--- src/rtl/therm2bin_multi.sv ---
// therm2bin_multi: N-lane thermometer-to-binary converter (binary search, then 16-bit popcount).
// Latency B-2 (B-1 with THERM2BIN_BUBBLE_FIX_EN majority filter); global stall, in_ready = !out_valid || out_ready.
module therm2bin_multi #(
  parameter int B = 8,
  parameter int N = 4
) (
  input  logic                   clock,
  input  logic                   reset_n,
  input  logic                   in_valid,
  output logic                   in_ready,
  input  logic [N*(2**B-1)-1:0]  thermo,
  output logic                   out_valid,
  input  logic                   out_ready,
  output logic [N*B-1:0]         bin,
  output logic [N-1:0]           sat,
  output logic [N-1:0]           bubble_err
);

  localparam int W = 2**B;  // thermometer padded with a zero top bit
  localparam int P = B-4;   // search stages; leaves a 16-bit window

  typedef struct packed {
    logic [W-1:0] win;
    logic [B-1:0] cnt;
    logic         sat;
    logic         bub;
  } ch_t;

  logic adv;
  assign adv      = !out_valid || out_ready;
  assign in_ready = adv;

  function automatic ch_t capture(input logic [W-2:0] t);
    ch_t c;
    c.win = {1'b0, t};
    c.cnt = '0;
    c.sat = &t;
    c.bub = |(t[W-2:1] & ~t[W-3:0]);
    return c;
  endfunction

  // Top bit of the lower half set means the whole lower half is ones.
  function automatic ch_t search(input ch_t s, input int half);
    ch_t c;
    logic [W-1:0] mask;
    mask = {W{1'b1}} >> (W - half);
    c = s;
    if (s.win[half-1]) begin
      c.win = (s.win >> half) & mask;
      c.cnt = s.cnt + B'(half);
    end else begin
      c.win = s.win & mask;
    end
    return c;
  endfunction

  function automatic logic [B-1:0] pop16(input logic [15:0] w);
    logic [B-1:0] n;
    n = '0;
    for (int i = 0; i < 16; i++) n = n + B'(w[i]);
    return n;
  endfunction

`ifdef THERM2BIN_BUBBLE_FIX_EN
  // Neighbour majority; implicit 1 below bit 0 and 0 above the top bit.
  function automatic ch_t bfix(input ch_t s);
    ch_t c;
    logic [W-1:0] t, lo, hi;
    t = s.win;
    lo = {t[W-2:0], 1'b1};
    hi = {1'b0, t[W-1:1]};
    c = s;
    c.win = (t & lo) | (t & hi) | (lo & hi);
    return c;
  endfunction

  ch_t  cap [N];
  logic cap_vld;
`endif

  ch_t        pipe [P+1][N];
  logic [P:0] pv;

  always_ff @(posedge clock or negedge reset_n) begin
    if (!reset_n) begin
      pv <= '0;
      for (int j = 0; j <= P; j++)
        for (int c = 0; c < N; c++) pipe[j][c] <= '0;
`ifdef THERM2BIN_BUBBLE_FIX_EN
      cap_vld <= 1'b0;
      for (int c = 0; c < N; c++) cap[c] <= '0;
`endif
      out_valid  <= 1'b0;
      bin        <= '0;
      sat        <= '0;
      bubble_err <= '0;
    end else if (adv) begin
`ifdef THERM2BIN_BUBBLE_FIX_EN
      cap_vld <= in_valid;
      pv[0]   <= cap_vld;
      for (int c = 0; c < N; c++) begin
        cap[c]     <= capture(thermo[c*(W-1) +: W-1]);
        pipe[0][c] <= bfix(cap[c]);
      end
`else
      pv[0] <= in_valid;
      for (int c = 0; c < N; c++) pipe[0][c] <= capture(thermo[c*(W-1) +: W-1]);
`endif
      for (int j = 1; j <= P; j++) begin
        pv[j] <= pv[j-1];
        for (int c = 0; c < N; c++) pipe[j][c] <= search(pipe[j-1][c], W >> j);
      end
      out_valid <= pv[P];
      // Results only move on a valid slot so the outputs hold while idle.
      if (pv[P]) begin
        for (int c = 0; c < N; c++) begin
          bin[c*B +: B] <= pipe[P][c].cnt + pop16(pipe[P][c].win[15:0]);
          sat[c]        <= pipe[P][c].sat;
          bubble_err[c] <= pipe[P][c].bub;
        end
      end
    end
  end

endmodule

--- config.mk ---
export PLATFORM = asap7
export DESIGN_NAME = therm2bin_multi
export DESIGN_NICKNAME = d
export VERILOG_FILES = /design/src/rtl/therm2bin_multi.sv
export SDC_FILE = /design/constraint.sdc
export NUM_CORES = 2
export LEC_CHECK = 0
export BUFFER_PORTS_ARGS = -buffer_cell BUFx2_ASAP7_75t_R
export CAP_MARGIN = 20
export CORE_MARGIN = 1.5
export CORE_UTILIZATION = 55
export CORNER = BC
export CTS_BUF_LIST = BUFx16f_ASAP7_75t_R
export DETAILED_ROUTE_END_ITERATION = 8
export PLACE_DENSITY = 0.76
export SYNTH_ARGS = -nofsm -noshare
export SYNTH_HDL_FRONTEND = slang
export SYNTH_SLANG_ARGS = --single-unit
--- constraint.sdc ---
# times in ps, capacitances in fF
create_clock -name clock -period 660 [get_ports clock]
set_clock_uncertainty 5 [all_clocks]
set_input_delay 66 -clock clock [delete_from_list [all_inputs] [get_ports clock]]
set_output_delay 66 -clock clock [all_outputs]
set_load 3 [all_outputs]
==> metrics.txt <==
switching part of the total=36.6%; share of the synthesized area in the top cell type=51.4%; Setup TNS=0 ps; die height=56.0 um; complex-gate fraction of the synthesized area=22.3%; CTS sink cnt=2,090; first-pass GRT wire length=74,800 um; Starting Density=55.4%; Arrival @ worst endpoint=566 ps; later-pin clock latency in the skew report=93 ps; synthesized area per cell=0.140 um2; routed len/inst=3.15 um; Worst R2R Setup Slack=164 ps; grt ovf=0; Reg2Reg Capture Point=pipe[4014]; crit path max fanout=137; max-cap violation count=0; DIE AREA=3130 um2; ys flop type=DFFASRHQNx1; Final min period=496 ps; min-delay worst type=primary input to register; drt drc=0; total clock buffers created by CTS=107; maximum vdd drop=6900 uV; WS Path Type=register to register; clk buf depth=3; combinational family with the most area after synthesis=compound AO/OA/AOI/OAI gates; R2R depth=5; post-DR vias/cell=8.08; Crit path required time=730 ps; Tcrit/Tclk final=75.2%; Switching Power=7.76 mW; Tot GR Track Use=19.4%; H-tree depth=3; core area=2790 um2; Worst Tran Pin Value=416 ps; Simple-Gate Fraction of Synth Area=18.0%; Buffers on Ports=1,065; CTS clk-pin slew, worst paths=16 ps; diode count=0; pwr/cell area=11,100 nW/um2; num rows=195; DR vias=136,000; top post-synthesis cells by count=AO21x1, DFFASRHQNx1, INVx1, NAND2x1, OA211x2; number of global-route vias before repair=119,000; RR Startpoint=out_valid; Unique masters post-synth=32; Int Pwr=13.5 mW; outcome=complete, but fails checks; crit path to=pipe[4014]; global placement routability congestion=0.731; Horiz. Die Dim=56.0 um; share of layout cells above drive strength 1=35.4%; register area share after synthesis=51.4%; Clk Tree Root Cell=BUFx16f; FFs w/ async S/R, synth=100%; Adder-Cell Fraction of Synth Area=0.597%; Gate Count Post-Synth=11,000; Warnings, synthesis=1; Leak Pwr=882 nW; most frequent cell after synthesis=AO21x1; fin nets=17,200; failing checks=max-slew violations; max_slew headroom=-30.0%; final hold vios=0; ranking of synthesized cells by area=DFFASRHQNx1, AO21x1, NAND2x1, OA211x2, INVx1; First-pass DRT Iterations=8; #FFs+latches synth=2,090; Final Power=21.2 mW; CTS tree=done; detailed placement HPWL=36,400 um; post-synthesis xor/xnor area fraction=0.0832%; startpoint class of the critical path=register; Clock Power Share=15.9%; Cell Area, Synth=1540 um2; drt total wl=53,100 um; # IOs=1,066; Max Slew Vio Count=245; pin count of the biggest net entering global routing=150; CP Launch Point=out_valid; critical path endpoint category=register; Final Setup Violations=0; Fmax achieved=2010 MHz; RSZ-0062 raised after global routing=false; sequential share of power=38.8%; starting DRC count in detailed routing=5,891; Layout area overhead=24.5%; Comb power frac=45.3%; area leader, netlist=DFFASRHQNx1; ANT nets after route=0
state kept, by name, indices dropped and copies added (netlist names):
signal	count
pv	5
sat	4
pipe	2044
out_valid	1
bin	32
bubble_err	4
power groups by stage:
stage	clock network, mW	registers [mW]	logic [mW]
4_1_cts	3.36	8.20	9.39
5_1_grt	3.49	8.29	9.93
6_report	3.38	8.22	9.61
3_3_place_gp	0	8.28	8.76
2_1_floorplan	0	8.01	7.64
3_5_place_dp	0	8.30	8.83
cell families after synthesis:
| kind of cell | after synthesis |
|---|---|
| DFF | 2090 |
| AOI/OAI and AO/OA | 3532 |
| xor gates and xnor gates | 8 |
| other | 1 |
| adders and majority gates | 48 |
| and+or+nand+nor | 3070 |
| buffers and inverters | 2230 |
how the worst min path moves through the flow:
stage                            from          to  slack [ps]  cells past startpoint
after floorplan            pipe[1064]     pipe[0]          33                      1
after global placement     pipe[1338]   pipe[274]          33                      1
after detailed placement   pipe[2926]  pipe[1862]          33                      1
after CTS                 thermo[771]  pipe[4272]        0.01                      3
after global routing      thermo[771]  pipe[4272]           9                      3
final                      thermo[48]  pipe[5112]          14                      3
cell type report:
class	instances	area, um2
Inverter	1556	68.1
Tap cell	587	17.1
Sequential cell	2090	792
Tie cell	2090	91.4
Clock buffer	107	34.3
Timing Repair Buffer	3676	274
Clock inverter	94	9.90
Multi-Input combinational cell	6658	633
Fill cell	13000	866
placed cells by master (no fill, tap or decap), types with 3 or more instances in the layout:
cell type	n
OR5x1	4
OR2x2	18
OA211x2	946
CKINVDCx6p67	3
OA31x2	3
INVx3	18
AND5x1	122
NOR2x1	711
BUFx3	61
AO21x1	2167
AO22x1	15
INVx4	8
AND3x1	9
TIEHIx1	2090
OA21x2	332
INVx5	8
INVx2	35
AOI21x1	61
BUFx2	3554
INVx1	1568
FAx1	40
MAJx2	8
OR4x1	96
CKINVDCx5p33	3
NAND3x1	3
DFFASRHQNx1	2090
AND4x1	218
NAND2x1	1303
OAI22x1	4
XNOR2x2	8
BUFx16f	113
AND2x2	581
BUFx6f	54
per-layer routing:
metal  GRT usage [%]  share of wire [%]  routed length [um]  vias up
M1                 -                  -                   -    44600
M4              10.0                 21               11100     3545
M7            0.0158              0.036                  19        -
M2              41.2                 25               13500    70600
M3              37.2                 45               24100    17100
M6             0.290               0.86                 455       30
M5              7.94                7.4                3930      474
metrics by stage:
step                setup WS, ps  instances  hold WS [ps]  area, um2  utilization (%)
floorplan                    269      13100          32.5       1630                -
global placement             233      14200          33.2       1690             60.7
detailed placement           243      14200          33.4       1690             60.7
CTS                          224      16900        0.0126       1920             68.8
global route                 227      16900          9.38       1920             68.9
finish                       164      16900          14.4       1920             68.9
critical path, cell delays in order (launching register included):
cell         delay, ps
DFFASRHQNx1         50
NOR2x2              33
INVx6               63
BUFx6f              53
OA211x2             95
AO21x1              19
timing repair:
| action | CTS | global route |
|---|---|---|
| hold buffers | 2490 | 0 |
| resized for setup | 0 | 0 |
| setup buffers | 0 | 0 |
| endpoints found under the hold margin | 1042 | 0 |
Power figures use the tool's default switching activity.
